This run uses the IHP SG13G2 PDK with a modified .lib file. The gates' delay, capacitance and power values were changed, so the results differ from those of the original IHP SG13G2. The other PDK files (.lef, .gds, wire RC) are unchanged.

$ cat config.mk
export PLATFORM = ihp-sg13g2
export DESIGN_NAME = gate_alu32
export DESIGN_NICKNAME = d
export VERILOG_FILES = /design/src/rtl/gate_alu32_pkg.sv /design/src/rtl/gate_adder32.sv /design/src/rtl/gate_alu32.sv
export SDC_FILE = /design/constraint.sdc
export NUM_CORES = 1
export LEC_CHECK = 0
export ABC_CLOCK_PERIOD_IN_PS = 3750
export BUFFER_PORTS_ARGS = -buffer_cell sg13g2_buf_4
export CAP_MARGIN = 20
export CELL_PAD_IN_SITES_DETAIL_PLACEMENT = 1
export CELL_PAD_IN_SITES_GLOBAL_PLACEMENT = 1
export CORE_MARGIN = 20
export CORE_UTILIZATION = 47
export DETAILED_ROUTE_END_ITERATION = 6
export LIB_FILES = /design/modified/sg13g2_stdcell_typ_1p20V_25C.lib
export PLACE_DENSITY_LB_ADDON = 0.25
export SYNTH_ARGS = -nofsm -noshare
export SYNTH_HDL_FRONTEND = slang
export SYNTH_SLANG_ARGS = --single-unit
$ cat constraint.sdc
create_clock -name clk -period 3.75 [get_ports clk]
set_input_delay 0.5625 -clock clk [delete_from_list [all_inputs] [get_ports clk]]
set_output_delay 0.5625 -clock clk [all_outputs]
set_load 0.01 [all_outputs]
$ cat src/rtl/gate_alu32_pkg.sv
// Opcode encodings and datapath width shared by the ALU and its adder.
package gate_alu32_pkg;

   localparam int WIDTH = 32;

   localparam logic [2:0] OP_ADD = 3'b000;
   localparam logic [2:0] OP_SUB = 3'b001;
   localparam logic [2:0] OP_AND = 3'b010;
   localparam logic [2:0] OP_OR  = 3'b011;
   localparam logic [2:0] OP_XOR = 3'b100;
   localparam logic [2:0] OP_NOR = 3'b101;
   localparam logic [2:0] OP_SLL = 3'b110;
   localparam logic [2:0] OP_SRL = 3'b111;

endpackage

$ cat src/rtl/gate_adder32.sv
// Ripple-carry adder from gate-level full adders; purely combinational.
// Latency 0; no flow control.
import gate_alu32_pkg::*;

module gate_adder32 #(
   parameter int W = WIDTH
) (
   input  logic [W-1:0] a,
   input  logic [W-1:0] b,
   input  logic         cin,
   output logic [W-1:0] sum,
   output logic         cout
);

   wire [W:0] c;

   assign c[0] = cin;

   for (genvar i = 0; i < W; i++) begin : g_fa
      wire p, g, t;
      xor u_p   (p, a[i], b[i]);
      xor u_s   (sum[i], p, c[i]);
      and u_g   (g, a[i], b[i]);
      and u_t   (t, p, c[i]);
      or  u_c   (c[i+1], g, t);
   end

   assign cout = c[W];

endmodule

$ cat src/rtl/gate_alu32.sv
// Eight-function 32-bit integer ALU with one output register stage.
// Latency 1 cycle; no backpressure, a new operation is accepted every cycle.
import gate_alu32_pkg::*;

module gate_alu32 (
   input  logic             clk,
   input  logic             rst,
   input  logic [WIDTH-1:0] In1,
   input  logic [WIDTH-1:0] In2,
   input  logic             CI,
   input  logic [2:0]       A,
   output logic [WIDTH-1:0] FinalOut,
   output logic             CO
);

   logic             is_sub;
   logic [WIDTH-1:0] add_b;
   logic             add_cin;
   logic [WIDTH-1:0] add_sum;
   logic             add_cout;
   logic [4:0]       shamt;
   logic [WIDTH-1:0] sll_v;
   logic [WIDTH-1:0] srl_v;
   logic [WIDTH-1:0] res;
   logic             res_co;

   // SUB reuses the adder as In1 + ~In2 + 1, so CO=1 means no borrow
   assign is_sub  = (A == OP_SUB);
   assign add_b   = is_sub ? ~In2 : In2;
   assign add_cin = is_sub ? 1'b1 : CI;

   gate_adder32 #(.W(WIDTH)) u_adder (
      .a    (In1),
      .b    (add_b),
      .cin  (add_cin),
      .sum  (add_sum),
      .cout (add_cout)
   );

   assign shamt = In2[4:0];

   // five binary-weighted mux stages per direction
   always_comb begin
      sll_v = In1;
      srl_v = In1;
      for (int s = 0; s < 5; s++) begin
         if (shamt[s]) begin
            sll_v = sll_v << (1 << s);
            srl_v = srl_v >> (1 << s);
         end
      end
   end

   always_comb begin
      res    = '0;
      res_co = 1'b0;
      case (A)
         OP_ADD:  begin res = add_sum; res_co = add_cout; end
         OP_SUB:  begin res = add_sum; res_co = add_cout; end
         OP_AND:  res = In1 & In2;
         OP_OR:   res = In1 | In2;
         OP_XOR:  res = In1 ^ In2;
         OP_NOR:  res = ~(In1 | In2);
         OP_SLL:  res = sll_v;
         OP_SRL:  res = srl_v;
         default: res = '0;
      endcase
   end

   always_ff @(posedge clk or posedge rst) begin
      if (rst) begin
         FinalOut <= '0;
         CO       <= 1'b0;
      end else begin
         FinalOut <= res;
         CO       <= res_co;
      end
   end

endmodule

$ cat ihp-sg13g2_excerpts/config.mk
# Excerpt of ihp-sg13g2/config.mk
# A value set with ?= is a default, which the design's own settings replace.
export DONT_USE_CELLS += \
sg13g2_lgcp_1 \
sg13g2_sighold \
sg13g2_slgcp_1 \
sg13g2_dfrbp_2
export IO_PLACER_V ?= Metal2
export IO_PLACER_H ?= Metal3
export CORE_MARGIN ?= 17.5
export PLACE_DENSITY ?= 0.65
export MIN_ROUTING_LAYER    ?= Metal2
export MAX_ROUTING_LAYER    ?= Metal5
$ cat ihp-sg13g2_excerpts/tech.lef
# Excerpt of ihp-sg13g2/lef/sg13g2_tech.lef
LAYER Metal2
  TYPE ROUTING ;
  DIRECTION VERTICAL ;
  PITCH 0.48 ;
  WIDTH 0.20 ;
END Metal2
LAYER Metal3
  TYPE ROUTING ;
  DIRECTION HORIZONTAL ;
  PITCH 0.42 ;
  WIDTH 0.20 ;
END Metal3
LAYER Metal4
  TYPE ROUTING ;
  DIRECTION VERTICAL ;
  PITCH 0.48 ;
  WIDTH 0.20 ;
END Metal4
LAYER Metal5
  TYPE ROUTING ;
  DIRECTION HORIZONTAL ;
  PITCH 0.42 ;
  WIDTH 0.20 ;
END Metal5
# Excerpt of ihp-sg13g2/lef/sg13g2_stdcell.lef
SITE CoreSite
  CLASS CORE ;
  SIZE 0.48 BY 3.78 ;
END CoreSite
$ cat ihp-sg13g2_excerpts/setRC.tcl
# Excerpt of ihp-sg13g2/setRC.tcl
# Resistance in kohm and capacitance in pF, per um of wire. Final timing uses extracted values instead.
set_layer_rc -layer Metal2 -resistance 2.53519E-03 -capacitance 1.69121E-04
set_layer_rc -layer Metal3 -resistance 1.54329E-03 -capacitance 1.82832E-04
set_layer_rc -layer Metal4 -resistance 6.31424E-04 -capacitance 1.66454E-04
set_layer_rc -layer Metal5 -resistance 6.84051E-04 -capacitance 8.57431E-05
set_wire_rc -signal -resistance 2.07259E-03 -capacitance 1.73072E-04
set_wire_rc -clock -resistance 2.48603E-03 -capacitance 1.44812E-04
$ cat ihp-sg13g2_excerpts/modified/cells.lib
/* modified .lib (not the original values) */
/* An excerpt, not the whole library; the values are the modified ones that the flow read. It holds,
   for a selection of cell families, the type with the most instances after synthesis (run 1). It
   also covers part of the worst setup path after layout (run 1). Some of that path's arcs have
   their delay table, with only the index points near the path's slews and loads. Where several
   tables fit an arc's edges, the slowest sets its delay; tables that set no delay on this path are
   left out. The other tables are samples, cut to their first index points. Other cells, attributes
   and tables are omitted. */
/* /design/modified/sg13g2_stdcell_typ_1p20V_25C.lib (modified) */
library (sg13g2_stdcell_typ_1p20V_25C) {
  delay_model : table_lookup;
  capacitive_load_unit (1,pf);
  leakage_power_unit : "1pW";
  time_unit : "1ns";
  voltage_unit : "1V";
  nom_voltage : 1.2;
  power_lut_template (POWER_7x7ds1) {
    variable_1 : input_transition_time;
    variable_2 : total_output_net_capacitance;
  }
  lu_table_template (TIMING_DELAY_7x7ds1) {
    variable_1 : input_net_transition;
    variable_2 : total_output_net_capacitance;
  }
  power_lut_template (passive_POWER_7x1ds1) {
    variable_1 : input_transition_time;
  }
  cell (sg13g2_a21oi_1) {
    area : 9.072;
    cell_leakage_power : 74.41;
    pin (Y) {
      direction : "output";
      function : "!((A1*A2)+B1)";
    }
    pin (A1) {
      direction : "input";
      capacitance : 0.00301392;
    }
    pin (A2) {
      direction : "input";
      capacitance : 0.00304949;
    }
    pin (B1) {
      direction : "input";
      capacitance : 0.00287829;
    }
  }
  cell (sg13g2_a21oi_2) {
    area : 14.5152;
    pin (Y) {
      direction : "output";
      function : "!((A1*A2)+B1)";
      timing () {
        related_pin : "A2";
        timing_sense : negative_unate;
        timing_type : combinational;
        cell_fall (TIMING_DELAY_7x7ds1) {
          index_1 ("0.0186, 0.0966");
          index_2 ("0.001, 0.0468, 0.078");
          values ( \
            "0.0260641, 0.088272, 0.129322", \
            "0.0439683, 0.1122, 0.153575" \
          );
        }
      }
    }
    pin (A1) {
      direction : "input";
      capacitance : 0.00581304;
    }
    pin (A2) {
      direction : "input";
      capacitance : 0.00608028;
    }
    pin (B1) {
      direction : "input";
      capacitance : 0.00564011;
    }
  }
  cell (sg13g2_a22oi_1) {
    area : 10.8486;
    pin (Y) {
      direction : "output";
      function : "!((A1*A2)+(B1*B2))";
      timing () {
        related_pin : "A2";
        timing_sense : negative_unate;
        timing_type : combinational;
        when : "(A1 * B1)";
        cell_fall (TIMING_DELAY_7x7ds1) {
          index_1 ("0.174, 0.3294");
          index_2 ("0.001, 0.0234");
          values ( \
            "0.0634299, 0.13654", \
            "0.0822125, 0.171107" \
          );
        }
      }
    }
    pin (A1) {
      direction : "input";
      capacitance : 0.00310361;
    }
    pin (A2) {
      direction : "input";
      capacitance : 0.00309569;
    }
    pin (B1) {
      direction : "input";
      capacitance : 0.00303787;
    }
    pin (B2) {
      direction : "input";
      capacitance : 0.00301539;
    }
  }
  cell (sg13g2_and2_1) {
    area : 9.072;
    cell_leakage_power : 94.9509;
    pin (X) {
      direction : "output";
      function : "(A*B)";
    }
    pin (A) {
      direction : "input";
      capacitance : 0.00236458;
    }
    pin (B) {
      direction : "input";
      capacitance : 0.00235859;
    }
  }
  cell (sg13g2_and4_1) {
    area : 14.5152;
    pin (X) {
      direction : "output";
      function : "(A*B*C*D)";
      timing () {
        related_pin : "B";
        timing_sense : positive_unate;
        timing_type : combinational;
        cell_rise (TIMING_DELAY_7x7ds1) {
          index_1 ("0.0186, 0.0966");
          index_2 ("0.001, 0.0234");
          values ( \
            "0.121204, 0.200257", \
            "0.149194, 0.228518" \
          );
        }
      }
    }
    pin (A) {
      direction : "input";
      capacitance : 0.00220389;
    }
    pin (B) {
      direction : "input";
      capacitance : 0.00232108;
    }
    pin (C) {
      direction : "input";
      capacitance : 0.00231681;
    }
    pin (D) {
      direction : "input";
      capacitance : 0.00232421;
    }
  }
  cell (sg13g2_buf_1) {
    area : 7.2576;
    cell_leakage_power : 63.9839;
    pin (X) {
      direction : "output";
      function : "A";
    }
    pin (A) {
      direction : "input";
      capacitance : 0.00248973;
    }
  }
  cell (sg13g2_buf_4) {
    area : 14.5152;
    pin (X) {
      direction : "output";
      function : "A";
      timing () {
        related_pin : "A";
        timing_sense : positive_unate;
        timing_type : combinational;
        cell_fall (TIMING_DELAY_7x7ds1) {
          index_1 ("0.0186, 0.0966");
          index_2 ("0.001, 0.0936, 0.156");
          values ( \
            "0.0586979, 0.119047, 0.152335", \
            "0.0938544, 0.155152, 0.188587" \
          );
        }
      }
    }
    pin (A) {
      direction : "input";
      capacitance : 0.00407237;
    }
  }
  cell (sg13g2_dfrbpq_1) {
    area : 48.9888;
    cell_leakage_power : 285.889;
    pin (Q) {
      direction : "output";
      function : "IQ";
      timing () {
        related_pin : "CLK";
        timing_sense : non_unate;
        timing_type : rising_edge;
        cell_rise (TIMING_DELAY_7x7ds1) {
          index_1 ("0.0186, 0.0966, 0.174");
          index_2 ("0.001, 0.0234, 0.039");
          values ( \
            "0.162564, 0.230418, 0.275467", \
            "0.201638, 0.27009, 0.315259", \
            "0.228334, 0.29666, 0.341818" \
          );
        }
      }
    }
    pin (CLK) {
      direction : "input";
      capacitance : 0.00293586;
      internal_power () {
        rise_power (passive_POWER_7x1ds1) {
          index_1 ("0.0186, 0.0966, 0.174");
          values ( \
            "0.0101631, 0.00980766, 0.00983195" \
          );
        }
      }
    }
    pin (D) {
      direction : "input";
      capacitance : 0.0015048;
    }
    pin (RESET_B) {
      direction : "input";
      capacitance : 0.00539186;
    }
    ff (IQ,IQN) {
      clear : "RESET_B'";
      clocked_on : "CLK";
      next_state : "D";
    }
  }
  cell (sg13g2_inv_1) {
    area : 5.4432;
    cell_leakage_power : 61.1131;
    pin (Y) {
      direction : "output";
      function : "!(A)";
      timing () {
        related_pin : "A";
        timing_sense : negative_unate;
        timing_type : combinational;
        cell_rise (TIMING_DELAY_7x7ds1) {
          index_1 ("0.0186, 0.0966");
          index_2 ("0.001, 0.0234, 0.039");
          values ( \
            "0.0156292, 0.0645216, 0.0973841", \
            "0.0302734, 0.096808, 0.13098" \
          );
        }
      }
    }
    pin (A) {
      direction : "input";
      capacitance : 0.0040431;
    }
  }
  cell (sg13g2_mux2_1) {
    area : 18.144;
    cell_leakage_power : 229.095;
    pin (X) {
      direction : "output";
      function : "(!S*A0)+(S*A1)";
      timing () {
        related_pin : "A0";
        timing_sense : positive_unate;
        timing_type : combinational;
        cell_rise (TIMING_DELAY_7x7ds1) {
          index_1 ("0.0186, 0.0966, 0.174");
          index_2 ("0.001, 0.0234, 0.039");
          values ( \
            "0.0816506, 0.154637, 0.200513", \
            "0.118354, 0.191684, 0.23766", \
            "0.14333, 0.217583, 0.263707" \
          );
        }
      }
      internal_power () {
        related_pin : "S";
        rise_power (POWER_7x7ds1) {
          index_1 ("0.0186, 0.0966, 0.174");
          index_2 ("0.001, 0.0234, 0.039");
          values ( \
            "0.00934907, 0.00974109, 0.00976942", \
            "0.00925499, 0.00962713, 0.00968728", \
            "0.00922286, 0.00952207, 0.00958552" \
          );
        }
      }
    }
    pin (A0) {
      direction : "input";
      capacitance : 0.00269713;
    }
    pin (A1) {
      direction : "input";
      capacitance : 0.00279807;
    }
    pin (S) {
      direction : "input";
      capacitance : 0.0048988;
    }
  }
  cell (sg13g2_nand2_1) {
    area : 7.2576;
    cell_leakage_power : 59.3093;
    pin (Y) {
      direction : "output";
      function : "!(A*B)";
      timing () {
        related_pin : "A";
        timing_sense : negative_unate;
        timing_type : combinational;
        cell_rise (TIMING_DELAY_7x7ds1) {
          index_1 ("0.0186, 0.0966, 0.174");
          index_2 ("0.001, 0.0234, 0.039");
          values ( \
            "0.0206734, 0.0790429, 0.118387", \
            "0.0397721, 0.117857, 0.158605", \
            "0.0493032, 0.14861, 0.194225" \
          );
        }
      }
    }
    pin (A) {
      direction : "input";
      capacitance : 0.00349198;
    }
    pin (B) {
      direction : "input";
      capacitance : 0.00360353;
    }
  }
  cell (sg13g2_nor2_1) {
    area : 7.2576;
    cell_leakage_power : 99.5082;
    pin (Y) {
      direction : "output";
      function : "!(A+B)";
    }
    pin (A) {
      direction : "input";
      capacitance : 0.00380085;
    }
    pin (B) {
      direction : "input";
      capacitance : 0.00364882;
    }
  }
  cell (sg13g2_nor4_2) {
    area : 21.7728;
    pin (Y) {
      direction : "output";
      function : "!(A+B+C+D)";
      timing () {
        related_pin : "A";
        timing_sense : negative_unate;
        timing_type : combinational;
        cell_rise (TIMING_DELAY_7x7ds1) {
          index_1 ("0.0186, 0.0966, 0.174");
          index_2 ("0.001, 0.0468, 0.078");
          values ( \
            "0.127885, 0.444031, 0.656068", \
            "0.157159, 0.473938, 0.686736", \
            "0.176311, 0.496402, 0.709442" \
          );
        }
      }
    }
    pin (A) {
      direction : "input";
      capacitance : 0.0071986;
    }
    pin (B) {
      direction : "input";
      capacitance : 0.00714645;
    }
    pin (C) {
      direction : "input";
      capacitance : 0.00709007;
    }
    pin (D) {
      direction : "input";
      capacitance : 0.00691746;
    }
  }
  cell (sg13g2_o21ai_1) {
    area : 9.072;
    cell_leakage_power : 89.9144;
    pin (Y) {
      direction : "output";
      function : "!((A1+A2)*B1)";
      timing () {
        related_pin : "A2";
        timing_sense : negative_unate;
        timing_type : combinational;
        cell_rise (TIMING_DELAY_7x7ds1) {
          index_1 ("0.0186, 0.0966");
          index_2 ("0.001, 0.0234, 0.039");
          values ( \
            "0.0567293, 0.209873, 0.314024", \
            "0.0852605, 0.244432, 0.348925" \
          );
        }
      }
      internal_power () {
        related_pin : "B1";
        rise_power (POWER_7x7ds1) {
          index_1 ("0.0186, 0.0966, 0.174");
          index_2 ("0.001, 0.0234");
          values ( \
            "0.00189875, 0.00247455", \
            "0.0017268, 0.00220992", \
            "0.00189305, 0.00204774" \
          );
        }
      }
    }
    pin (A1) {
      direction : "input";
      capacitance : 0.00401214;
    }
    pin (A2) {
      direction : "input";
      capacitance : 0.00397531;
    }
    pin (B1) {
      direction : "input";
      capacitance : 0.00381946;
    }
  }
  cell (sg13g2_or2_1) {
    area : 9.072;
    cell_leakage_power : 112.597;
    pin (X) {
      direction : "output";
      function : "(A+B)";
      timing () {
        related_pin : "A";
        timing_sense : positive_unate;
        timing_type : combinational;
        cell_fall (TIMING_DELAY_7x7ds1) {
          index_1 ("0.0186, 0.0966");
          index_2 ("0.0234, 0.039, 0.0648, 0.108");
          values ( \
            "0.188851, 0.232085, 0.301423, 0.416926", \
            "0.22507, 0.268342, 0.337806, 0.453211" \
          );
        }
      }
    }
    pin (A) {
      direction : "input";
      capacitance : 0.00239469;
    }
    pin (B) {
      direction : "input";
      capacitance : 0.00222821;
    }
  }
  cell (sg13g2_xnor2_1) {
    area : 14.5152;
    cell_leakage_power : 225.93;
    pin (Y) {
      direction : "output";
      function : "!(A^B)";
      timing () {
        related_pin : "A";
        timing_sense : non_unate;
        timing_type : combinational;
        cell_rise (TIMING_DELAY_7x7ds1) {
          index_1 ("0.0186, 0.0966, 0.174");
          index_2 ("0.001, 0.0234, 0.039");
          values ( \
            "0.0407971, 0.139811, 0.20726", \
            "0.0614534, 0.163937, 0.231659", \
            "0.0742854, 0.184775, 0.253082" \
          );
        }
      }
    }
    pin (A) {
      direction : "input";
      capacitance : 0.00742076;
    }
    pin (B) {
      direction : "input";
      capacitance : 0.00671657;
    }
  }
}
(results with the modified .lib)
# Cells and area after synthesis (run 1), for the excerpt's cell types

Instances and area:

| library cell     | number | total area (sq um) |
|---|---|---|
| o21ai_1          | 190    | 1723.7 |
| nor2_1           | 174    | 1262.8 |
| buf_1            | 131    | 950.7 |
| nand2_1          | 126    | 914.5 |
| mux2_1           | 106    | 1923.3 |
| a21oi_1          | 101    | 916.3 |
| xnor2_1          | 70     | 1016.1 |
| inv_1            | 49     | 266.7 |
| dfrbpq_1         | 33     | 1616.6 |
| a22oi_1          | 31     | 336.3 |
| and2_1           | 24     | 217.7 |
| or2_1            | 17     | 154.2 |
| buf_4            | 7      | 101.6 |
| nor4_2           | 5      | 108.9 |
| and4_1           | 3      | 43.5 |
| a21oi_2          | 1      | 14.5 |
| other types (23) | 306    | 3692.3 |
| total            | 1374   | 15259.7 |

# Slew, load and delay along the final worst setup path (run 1)

Loads are pin plus wire capacitance. Wire resistance can move a delay away from a plain table lookup.

Kind: input port to flip-flop
Input arrival: 0.5625 ns

Arc by arc:

| library cell | timing arc | edges      | input wire delay (ns) | input transition (ns) | output load (pF) | cell delay (ns) |
|---|---|---|---|---|---|---|
| buf_4        | A->X       | fall->fall | 0.0000                | 0.0001                | 0.0394           | 0.0750 |
| or2_1        | A->X       | fall->fall | 0.0004                | 0.0404                | 0.0394           | 0.2428 |
| nor2_2       | B->Y       | fall->rise | 0.0003                | 0.1575                | 0.0260           | 0.1882 |
| buf_2        | A->X       | rise->rise | 0.0002                | 0.1594                | 0.0473           | 0.1744 |
| buf_2        | A->X       | rise->rise | 0.0014                | 0.0979                | 0.0397           | 0.1444 |
| buf_1        | A->X       | rise->rise | 0.0007                | 0.0850                | 0.0448           | 0.1910 |
| nor2_1       | A->Y       | rise->fall | 0.0010                | 0.1760                | 0.0039           | 0.0904 |
| a22oi_1      | B1->Y      | fall->rise | 0.0000                | 0.0735                | 0.0079           | 0.0771 |
| a21oi_2      | A2->Y      | rise->fall | 0.0001                | 0.0708                | 0.0202           | 0.0657 |
| nor3_1       | B->Y       | fall->rise | 0.0002                | 0.0502                | 0.0063           | 0.1482 |
| or2_1        | B->X       | rise->rise | 0.0001                | 0.1414                | 0.0039           | 0.1288 |
| a21o_2       | B1->X      | rise->rise | 0.0000                | 0.0363                | 0.0161           | 0.0562 |
| and4_1       | B->X       | rise->rise | 0.0002                | 0.0318                | 0.0202           | 0.1937 |
| nor4_2       | C->Y       | rise->fall | 0.0002                | 0.0999                | 0.0116           | 0.0847 |
| o21ai_1      | A2->Y      | fall->rise | 0.0001                | 0.0586                | 0.0177           | 0.1879 |
| a221oi_1     | A1->Y      | rise->fall | 0.0002                | 0.2021                | 0.0077           | 0.0996 |
| nor4_2       | B->Y       | fall->rise | 0.0000                | 0.0767                | 0.0242           | 0.3044 |
| a22oi_1      | A2->Y      | rise->fall | 0.0005                | 0.2925                | 0.0083           | 0.1056 |
| nor4_2       | A->Y       | fall->rise | 0.0001                | 0.0691                | 0.0148           | 0.2420 |
| nor2_1       | A->Y       | rise->fall | 0.0002                | 0.2066                | 0.0069           | 0.1116 |
| a21o_1       | B1->X      | fall->fall | 0.0001                | 0.0735                | 0.0045           | 0.0787 |

Arrival: 3.5591 ns
Required time: 3.7984 ns
Setup slack: 0.2393 ns

(results with the modified .lib)
==> results of run 1 <==
how the worst min path moves through the flow:
| stage | start | endpoint | slack [ns] |
|---|---|---|---|
| after floorplan | CO | CO | 0.74 |
| after global placement | FinalOut[22] | FinalOut[22] | 0.79 |
| after detailed placement | FinalOut[7] | FinalOut[7] | 0.79 |
| after CTS | In2[4] | FinalOut[26] | 0.65 |
| after global routing | In2[4] | FinalOut[26] | 0.66 |
| final | In2[4] | FinalOut[26] | 0.67 |
metrics by stage:
stage          cells  instance area, µm²
6_report        1493               16800
2_1_floorplan   1374               15300
3_3_place_gp    1477               16500
4_1_cts         1493               16800
3_5_place_dp    1477               16500
5_1_grt         1493               16800
synth_stat cells, drive strengths merged (4+ instances only):
cell type / n
a221oi: 50
nor3: 30
xnor2: 70
mux2: 106
a21oi: 102
nand2b: 26
mux4: 4
o21ai: 190
nor2: 176
xor2: 30
nand3: 40
a22oi: 31
nand2: 128
or2: 17
nand4: 11
nor2b: 48
buf: 154
or4: 4
inv: 49
and3: 9
nor4: 7
dfrbpq: 33
a21o: 27
and2: 24
state kept, by name, indices dropped and copies added (netlist names):
signal and flops:
FinalOut 32, CO 1
logic make-up (layout without fill, tap and decap cells):
logic type	Yosys count	in the layout	share of synthesized area
simple gates	528	528	0.291
compound gates	400	400	0.266
flops	33	33	0.106
mux	110	110	0.136
xor+xnor	100	100	0.0951
buf+inv	203	322	0.105
metal layers:
metal   part of all wire  global-route usage
Metal2              0.49               0.326
Metal3              0.45               0.207
Metal4             0.062             0.00914
Metal5           0.00069                   0
report_power, final:
| part | total, µW | switching, µW | internal [µW] |
|---|---|---|---|
| registers | 513 | 11.5 | 501 |
| logic | 998 | 584 | 413 |
| clock network | 367 | 131 | 235 |
area by class of cell:
cell class	instances	area, µm²
sequential	33	1620
fill	2497	14500
multi-input combinational	1138	12000
inverter	49	267
clock buffer	16	276
timing repair buffer	257	2610
==> impl_summary.txt, run 1 <==
----------------------------------------------------
[Setup path]
  Crit Path Class ... in2reg
  Crit-path max FO ... 8
  Setup crit start kind ... input port
  Depth of the critical timing path with buffers and inverters included ... 21
  Dominant cell type by count on the critical path ... sg13g2_nor4_2
  Family with the most delay on the worst path ... simple AND/OR/NAND/NOR gates
  Peak per-stage delay on the critical path ... 0.30 ns
  Crit path arrival time ... 3.56 ns
  Required @ worst endpoint ... 3.80 ns
  Crit-path cells ... buf_4, or2_1, nor2_2, buf_2, buf_2, buf_1, nor2_1, a22oi_1, a21oi_2, nor3_1, or2_1, a21o_2, and4_1, nor4_2, o21ai_1, a221oi_1, nor4_2, a22oi_1, nor4_2, nor2_1, a21o_1
  CP Buf/Inv Count ... 4
  Crit path max-delay cell type ... sg13g2_nor4_2
  Critical Path Start ... A[2]
  Endpoint type of the worst setup path ... register
  Endpoint of the most critical setup path ... CO

[Route]
  Remaining antenna violation count ... 0
  Total via count in the routed design ... 10400
  Starting DRT DRC Count ... 660
  Average detailed-routed wire length per instance ... 32.9 µm
  Routed wl Metal4 ... 3020 µm
  Detailed-route vias per instance ... 6.99
  Length of routed Metal3 wiring ... 21900 µm
  Final WL ... 49100 µm
  DRC ... 0
  Length of the first detailed-routing pass in iterations ... 5
  WL Metal2 ... 24200 µm

[Floorplanning]
  Width of the die ... 220 µm
  IO Pins ... 103
  Well tap count ... 0
  Area of the placeable core ... 31300 µm²
  Initial Utilization ... 0.488
  Die Y ... 220 µm
  Area of the die ... 48500 µm²
  Placement row count ... 46

[Cells and area]
  Commonest cells after routing, fill and taps aside ... sg13g2_o21ai_1 (190), sg13g2_nor2_1 (174), sg13g2_buf_1 (151)
  Antenna cell count ... 0
  Most common cell after layout, fill and taps aside ... sg13g2_o21ai_1
  Number of nets in the finished design ... 1558
  Area growth syn-to-layout ... 10.1%
  Final standard cell utilization of the core ... 0.537
  Fraction of layout instances using a drive strength above 1 ... 0.0918

[Yosys]
  Number of distinct library cell variants in the gate-level netlist after synthesis ... 39
  Leading area contributor after synthesis ... sg13g2_mux2_1
  Post-synthesis sequential element count ... 33
  Mean Syn Cell Area ... 11.1 µm²
  Main area contributors after synthesis ... sg13g2_mux2_1 (13%), sg13g2_o21ai_1 (11%), sg13g2_dfrbpq_1 (11%), sg13g2_nor2_1 (8.3%), sg13g2_xnor2_1 (6.7%)
  Commonest register cell after synthesis ... sg13g2_dfrbpq_1
  Synth Instances ... 1374
  Portion of the post-synthesis area used by sequential elements ... 0.106
  Number of warnings issued by yosys ... 1
  Post-synth top area share ... 0.126
  Syn nets ... 1444
  Combined area of all synthesized cells ... 15300 µm²

[GRT]
  Via count of the first global-routing pass ... 10300
  Largest net degree at the start of global routing ... 9
  Global-route total usage across every layer ... 0.132
  Number of antenna violations at the first check in global routing ... 0
  First-pass GRT wire length ... 73600 µm
  Residual overflow from global routing ... 0

[Clock tree]
  CTS tree ... done
  Post-CTS Setup Repair Bufs ... 0
  Hold buffer count at CTS ... 0
  Number of H-tree branching levels ... 3
  Clock buffer count from CTS ... 9
  Max Buffers Root-to-Sink ... 2
  Clock Pin Slew Worst Setup and Hold Paths ... 0.03 ns
  Cell at the root of the clock tree ... sg13g2_buf_8
  Number of sinks on the clock net ... 33
  Post-cts resize count ... 0

[STA]
  Final period util ... 0.936
  Time the final worst path needs with I/O delays and setup ... 3.51 ns
  Setup repair after global routing missed its margin ... false
  Post-route setup TNS ... 0 ns
  Final number of hold-violating endpoints ... 0
  Count of final setup violators ... 0
  Hold WS ... 0.671 ns
  Number of max-slew violations in the final report ... 0
  Achievable frequency ... 285 MHz
  Max-slew headroom ... 0.736
  Crit path setup slack, layout ... 0.239 ns
  Number of max-fanout violations in the final report ... 0
  Slew at the pin closest to its max-slew limit ... 0.661 ns

[Place]
  Worst Setup Slack post-DPL ... 0.121 ns
  RePlAce Congestion ... 0.605
  Port-buffer cells ... 102
  Placed wire-length estimate ... 41600 µm

[Power]
  Worst-case vdd ir drop ... 2.58 mV
  Static leakage ... 0.602 µW
  Design Power ... 1880 µW
  Total power per unit cell area ... 112 nW/µm²

[Min path]
  Instance count along the most critical hold path ... 3
  Path category of the worst min-delay check ... in2reg

[Flow run]
  Total of max-cap violations ... 0

[Status]
  Run status ... finished clean

----------------------------------------------------
Note: power is estimated with default switching activity, not from simulation.
==> inputs of run 2 (changes only) <==
CORE_UTILIZATION = 49   (was 47)
CTS_CLUSTER_SIZE = 4   (was unset)
SYNTH_HIERARCHICAL = 1   (was unset)
(results with the modified .lib)
==> run 2 against run 1 <==
Against the previous run: first-iteration DRC count is 20% higher; global-route usage is 0.61 points lower; cell count is 16% lower; total power is 1.7% lower; clock power is 8.4% lower; die area is 4.9% lower; highest routed layer unchanged.
==> impl_summary.txt, run 2 <==
----------------------------------------------------
[Status]
  Run status ... finished clean

[Setup path]
  Crit-path cells ... buf_4, inv_1, and3_1, buf_8, buf_2, xor2_1, xnor2_1, nor2_1, nand2_1, a221oi_1, or4_2, a21o_2, a221oi_1, or4_1, a221oi_1, o21ai_1, xnor2_1, nor2b_1, o21ai_1, nand4_1
  Required @ worst endpoint ... 3.76 ns (-0.04 ns)
  Endpoint type of the worst setup path ... register
  Crit-path max FO ... 8 (unchanged)
  Dominant cell type by count on the critical path ... sg13g2_a221oi_1
  Crit path arrival time ... 3.47 ns (-0.09 ns)
  Setup crit start kind ... input port
  Peak per-stage delay on the critical path ... 0.34 ns (+0.04 ns)
  Crit Path Class ... in2reg
  Crit path max-delay cell type ... sg13g2_and3_1

[Floorplanning]
  Width of the die ... 215 µm (-2.5%)
  IO Pins ... 103 (unchanged)
  Die Y ... 215 µm (-2.5%)
  Area of the placeable core ... 29600 µm² (-5.3%)
  Initial Utilization ... 0.505 (+0.0173)
  Well tap count ... 0 (unchanged)
  Placement row count ... 45 (-2.2%)
  Area of the die ... 46100 µm² (-4.9%)

[Yosys]
  Simple logic cell fraction of the synthesized area ... 0.192 (-0.0990)
  Post-synthesis sequential element count ... 33 (unchanged)
  Top cell types by occurrence after synthesis ... sg13g2_o21ai_1 (110), sg13g2_a21oi_1 (94), sg13g2_nand2_1 (91), sg13g2_mux2_1 (81), sg13g2_nor2_1 (79)
  Commonest register cell after synthesis ... sg13g2_dfrbpq_1
  Syn nets ... 1171 (-19%)
  Main combinational cell family by area after synthesis ... multiplexers
  Number of distinct library cell variants in the gate-level netlist after synthesis ... 39 (unchanged)
  Post-synth top area share ... 0.163 (+0.0369)
  Mean Syn Cell Area ... 13.6 µm² (+22%)
  Most common cell in the synthesized netlist ... sg13g2_o21ai_1
  Leading area contributor after synthesis ... sg13g2_mux4_1
  Portion of the post-synthesis area used by sequential elements ... 0.108 (+0.00210)
  Combined area of all synthesized cells ... 15000 µm² (-1.9%)
  Number of warnings issued by yosys ... 4 (+3)
  Synth Instances ... 1101 (-20%)
  Main area contributors after synthesis ... sg13g2_mux4_1 (16%), sg13g2_dfrbpq_1 (11%), sg13g2_mux2_1 (9.8%), sg13g2_xor2_1 (7.2%), sg13g2_o21ai_1 (6.7%)
  Compound-cell area share of the yosys netlist ... 0.207 (-0.0589)
  Share of cell area taken by muxes after synthesis ... 0.263 (+0.126)
  Parity-gate share of the synthesized area counting xor and xnor cells ... 0.123 (+0.0281)

[Flow run]
  Total of max-cap violations ... 0 (unchanged)

[Clock tree]
  Hold buffer count at CTS ... 0 (unchanged)
  Post-cts resize count ... 0 (unchanged)
  Clock buffer count from CTS ... 9 (unchanged)
  Post-CTS Setup Repair Bufs ... 0 (unchanged)
  Number of sinks on the clock net ... 33 (unchanged)
  Max Buffers Root-to-Sink ... 2 (unchanged)
  CTS tree ... done
  Cell at the root of the clock tree ... sg13g2_buf_8
  Number of H-tree branching levels ... 3 (unchanged)
  Clock Pin Slew Worst Setup and Hold Paths ... 0.02 ns (about the same)

[GRT]
  Largest net degree at the start of global routing ... 9 (unchanged)
  Residual overflow from global routing ... 0 (unchanged)
  Global-route total usage across every layer ... 0.126 (-0.00614)
  Number of antenna violations at the first check in global routing ... 0 (unchanged)
  First-pass GRT wire length ... 66500 µm (-9.6%)
  Via count of the first global-routing pass ... 9119 (-11%)

[Place]
  Port-buffer cells ... 102 (unchanged)
  Placed wire-length estimate ... 37600 µm (-9.7%)
  RePlAce Congestion ... 0.588 (-2.9%)

[STA]
  Time the final worst path needs with I/O delays and setup ... 3.46 ns (-0.0543 ns)
  Max-slew headroom ... 0.799 (+0.0623)
  Number of max-fanout violations in the final report ... 0 (unchanged)
  Count of final setup violators ... 0 (unchanged)
  Final period util ... 0.922 (-0.0145)
  Post-route setup TNS ... 0 ns (unchanged)
  Setup repair after global routing missed its margin ... false
  Final number of hold-violating endpoints ... 0 (unchanged)
  Number of max-slew violations in the final report ... 0 (unchanged)
  Slew at the pin closest to its max-slew limit ... 0.504 ns (-0.156 ns)
  Achievable frequency ... 289 MHz (+1.6%)

[Cells and area]
  # fillers ... 2169 (-13%)
  Number of nets in the finished design ... 1319 (-15%)
  Top register by number of flip-flops ... FinalOut
  Most common cell after layout, fill and taps aside ... sg13g2_buf_1
  Antenna cell count ... 0 (unchanged)
  Commonest cells after routing, fill and taps aside ... sg13g2_buf_1 (166), sg13g2_o21ai_1 (110), sg13g2_buf_4 (102)
  Final standard cell utilization of the core ... 0.557 (+0.0202)
  Fraction of layout instances using a drive strength above 1 ... 0.115 (+0.0231)
  Area growth syn-to-layout ... 10.4%
  Number of flip-flops under the largest register name ... 32 (unchanged)
  Registers with the most flip-flops ... FinalOut: 32 flops, CO: 1 flops

[Power]
  Total power per unit cell area ... 112 nW/µm² (about the same)
  Worst-case vdd ir drop ... 2.88 mV (+12%)
  Static leakage ... 0.575 µW (-4.5%)

[Route]
  Remaining antenna violation count ... 0 (unchanged)
  Starting DRT DRC Count ... 792 (+20%)
  Detailed-route vias per instance ... 7.25 (+3.7%)
  Total via count in the routed design ... 9086 (-13%)
  Average detailed-routed wire length per instance ... 35.2 µm (+7.0%)
  Length of the first detailed-routing pass in iterations ... 5 (unchanged)
  Final WL ... 44200 µm (-10%)
  DRC ... 0 (unchanged)

[Min path]
  Path category of the worst min-delay check ... in2reg

----------------------------------------------------
[run 2: power breakdown]
| group | total, µW | switching [µW] | internal [µW] |
|---|---|---|---|
| sequential | 509 | 12.1 | 497 |
| combinational | 1000 | 559 | 441 |
| clock | 336 | 101 | 235 |
| total | 1850 | 673 | 1170 |
[run 2: cell families after synthesis]
| kind of cell | count (synthesis) |
|---|---|
| AOI/OAI and AO/OA | 303 |
| xor gates and xnor gates | 127 |
| buffers and inverters | 160 |
| DFF | 33 |
| muxes | 146 |
| and+or+nand+nor | 332 |
[run 2: layout make-up]
class                           instances  area (µm²)  share of cell area
Sequential cell                        33        1620              0.0979
Clock buffer                           16         276              0.0167
Multi-Input combinational cell        908       11800               0.712
Timing Repair Buffer                  270        2720               0.165
Inverter                               27         152             0.00923
[run 2: routing by layer]
metal / global-route usage / routed length, µm / vias to the layer above
Metal2: 0.307 / 20900 / 4311
Metal1: - / - / 4389
Metal5: 0 / 162 / -
Metal4: 0.00222 / 2390 / 26
Metal3: 0.205 / 20700 / 360
[run 2: through the flow]
step / instance area (µm²) / worst slack (ns) / power, µW / std cells / hold slack (ns)
4_1_cts: 16500 / 0.320 / 1840 / 1254 / 0.682
2_1_floorplan: 15000 / 0.516 / 1180 / 1101 / 0.737
5_1_grt: 16500 / 0.118 / 1940 / 1254 / 0.697
3_3_place_gp: 16200 / 0.310 / 1470 / 1238 / 0.792
3_5_place_dp: 16200 / 0.155 / 1500 / 1238 / 0.793
6_report: 16500 / 0.294 / 1850 / 1254 / 0.692
[run 2: worst paths after layout]
check	start	end	slack (ns)	cells past startpoint
max in group asynchronous	rst	FinalOut[0]	2.74	3
max	A[2]	FinalOut[30]	0.29	20
min in group asynchronous	rst	FinalOut[12]	0.73	2
min	A[1]	FinalOut[0]	0.69	4
[run 2: worst max-delay path: cells and delay by family]
family,cells,cell delay [ns]
buffers and inverters,4,0.47
AND/OR/NAND/NOR,7,1.34
AO/OA/AOI/OAI,6,0.66
XOR/XNOR,3,0.43
==> inputs of run 3 (changes only) <==
ABC_CLOCK_PERIOD_IN_PS = 3550   (was 3750)
clock period = 3.55 ns   (was 3.75 ns; I/O delays follow)
(results with the modified .lib)
==> run 3 against run 2 <==
Against the previous run: routed wire length about the same; largest power group unchanged; flip-flop and latch count unchanged; combinational power increased by 6%; largest cell class unchanged; utilization increased by 0.28 points; critical path type unchanged; critical endpoint unchanged.
==> impl_summary.txt, run 3 (same netlist as run 2, synthesis figures left out) <==
----------------------------------------------------
[Cells and area]
  Registers with the most flip-flops ... FinalOut: 32 flops, CO: 1 flops
  Most common cell after layout, fill and taps aside ... sg13g2_buf_1
  Number of flip-flops under the largest register name ... 32 (unchanged)
  Fin area ... 16600 µm² (+0.49%)
  Commonest cells after routing, fill and taps aside ... sg13g2_buf_1 (176), sg13g2_o21ai_1 (110), sg13g2_buf_4 (103)
  Number of nets in the finished design ... 1331 (+0.91%)
  Top register by number of flip-flops ... FinalOut
  # fillers ... 2175 (+0.28%)
  Area growth syn-to-layout ... 10.9%
  Antenna cell count ... 0 (unchanged)
  Number of standard cells in the final layout excluding fillers ... 1266 (+0.96%)
  Fraction of layout instances using a drive strength above 1 ... 0.115 (+0.000491)

[Power]
  Worst-case vdd ir drop ... 2.90 mV (+0.82%)
  Static leakage ... 0.567 µW (-1.4%)
  Total power per unit cell area ... 118 nW/µm² (+5.6%)

[Clock tree]
  Post-cts resize count ... 0 (unchanged)
  Clock buffer count from CTS ... 9 (unchanged)
  Number of sinks on the clock net ... 33 (unchanged)
  Max Buffers Root-to-Sink ... 2 (unchanged)
  Number of H-tree branching levels ... 3 (unchanged)
  CTS tree ... done
  Cell at the root of the clock tree ... sg13g2_buf_8
  Clock Pin Slew Worst Setup and Hold Paths ... 0.02 ns (about the same)
  Hold buffer count at CTS ... 0 (unchanged)

[Status]
  Run status ... finished clean

[STA]
  Achievable frequency ... 303 MHz
  Count of final setup violators ... 0 (unchanged)
  Slew at the pin closest to its max-slew limit ... 0.520 ns (+0.0158 ns)
  Number of max-slew violations in the final report ... 0 (unchanged)
  Max-slew headroom ... 0.793 (-0.00629)
  Final number of hold-violating endpoints ... 0 (unchanged)
  Crit path setup slack, layout ... 0.250 ns (-0.0431 ns)
  Final period util ... 0.929
  Setup repair after global routing missed its margin ... false
  Post-route setup TNS ... 0 ns (unchanged)
  Time the final worst path needs with I/O delays and setup ... 3.30 ns
  Number of max-fanout violations in the final report ... 0 (unchanged)

[Route]
  Average detailed-routed wire length per instance ... 34.9 µm (-0.95%)
  Final WL ... 44200 µm (about the same)
  Total via count in the routed design ... 9140 (+0.59%)
  Remaining antenna violation count ... 0 (unchanged)
  Length of the first detailed-routing pass in iterations ... 5 (unchanged)
  Starting DRT DRC Count ... 732 (-7.6%)
  Detailed-route vias per instance ... 7.22 (-0.36%)
  DRC ... 0 (unchanged)

[GRT]
  Metal4 Usage GRT ... 0.00213 (-0.0000967)
  Largest net degree at the start of global routing ... 9 (unchanged)
  Metal3 track demand over resource ... 0.207 (+0.00211)
  Number of antenna violations at the first check in global routing ... 0 (unchanged)
  Residual overflow from global routing ... 0 (unchanged)
  Routing usage on Metal2 ... 0.298 (-0.00841)
  First-pass GRT wire length ... 66600 µm (about the same)
  Via count of the first global-routing pass ... 9316 (+2.2%)
  GR peak layer ... Metal2
  Global-route total usage across every layer ... 0.124 (-0.00128)

[Place]
  Placed wire-length estimate ... 37100 µm (-1.2%)
  Port-buffer cells ... 102 (unchanged)
  RePlAce Congestion ... 0.582 (-0.95%)
  Cell total after placement ... 1243 (+0.40%)
  Cell area after placement ... 16300 µm² (+0.18%)
  Worst Setup Slack post-DPL ... 0.0803 ns (-0.0748 ns)

[Floorplanning]
  IO Pins ... 103 (unchanged)
  Area of the placeable core ... 29600 µm² (unchanged)
  Initial Utilization ... 0.505 (unchanged)
  Area of the die ... 46100 µm² (unchanged)
  Placement row count ... 45 (unchanged)
  Well tap count ... 0 (unchanged)
  Die Y ... 215 µm (unchanged)
  Width of the die ... 215 µm (unchanged)

[Setup path]
  Required @ worst endpoint ... 3.56 ns (-0.20 ns)
  Setup crit start kind ... input port
  Crit-path max FO ... 8 (unchanged)
  Crit Path Class ... in2reg
  Endpoint type of the worst setup path ... register
  Crit path arrival time ... 3.31 ns (-0.16 ns)

[Min path]
  Hold path start ... In1[31]
  Worst Hold Path EP ... CO
  Instance count along the most critical hold path ... 4 (unchanged)
  Path category of the worst min-delay check ... in2reg

[Flow run]
  Total of max-cap violations ... 0 (unchanged)

----------------------------------------------------
## run 3: stage by stage
step | util | power, µW | hold slack (ns)
finish | 0.560 | 1960 | 0.673
floorplan | - | 1250 | 0.707
detailed placement | 0.549 | 1580 | 0.762
global route | 0.560 | 2050 | 0.670
global placement | 0.549 | 1550 | 0.762
CTS | 0.558 | 1940 | 0.663
## run 3: how the worst max path moves through the flow
stage | start | slack (ns) | depth (start not counted) | end
after floorplan | A[0] | 0.35 | 21 | FinalOut[30]
after global placement | A[1] | 0.19 | 20 | FinalOut[30]
after detailed placement | A[1] | 0.08 | 20 | FinalOut[30]
after CTS | A[1] | 0.16 | 20 | FinalOut[30]
after global routing | A[1] | 0.0008 | 21 | FinalOut[30]
final | A[1] | 0.25 | 21 | FinalOut[30]
## run 3: metal layers
metal,vias to the layer above,share of wire,wire length [µm]
Metal1,4410,-,-
Metal2,4398,0.48,21200
Metal3,320,0.47,21000
Metal4,12,0.043,1900
Metal5,-,0.0014,61
## run 3: worst max-delay path: stages
cell             delay (ns)
sg13g2_buf_4           0.06
sg13g2_inv_1           0.12
sg13g2_and3_1          0.20
sg13g2_buf_4           0.16
sg13g2_buf_1           0.09
sg13g2_xnor2_1         0.13
sg13g2_nor2_1          0.10
sg13g2_nor4_2          0.18
sg13g2_o21ai_1         0.14
sg13g2_buf_1           0.14
sg13g2_a221oi_1        0.12
sg13g2_a21o_2          0.12
sg13g2_a21o_2          0.09
sg13g2_a221oi_1        0.05
sg13g2_or4_1           0.33
sg13g2_a221oi_1        0.16
sg13g2_o21ai_1         0.14
sg13g2_xnor2_1         0.09
sg13g2_nor2b_1         0.10
sg13g2_o21ai_1         0.13
sg13g2_nand4_1         0.13
## run 3: layout make-up
type                       count  area, µm²  share of cell area
inverter                      27        152             0.00918
clock buffer                  16        276              0.0166
sequential                    33       1620              0.0974
multi-input combinational    908      11800               0.708
timing repair buffer         282       2800               0.169
## run 3: what timing repair did
action                                  in CTS  in global routing
endpoints found under the setup margin       0                  1
endpoints found under the hold margin        0                  0
setup buffers                                0                  7
## run 3: report_power, final
group	switching (µW)	total, µW	internal [µW]
clock network	112	361	248
registers	12.5	538	525
logic	592	1060	469
total	717	1960	1240
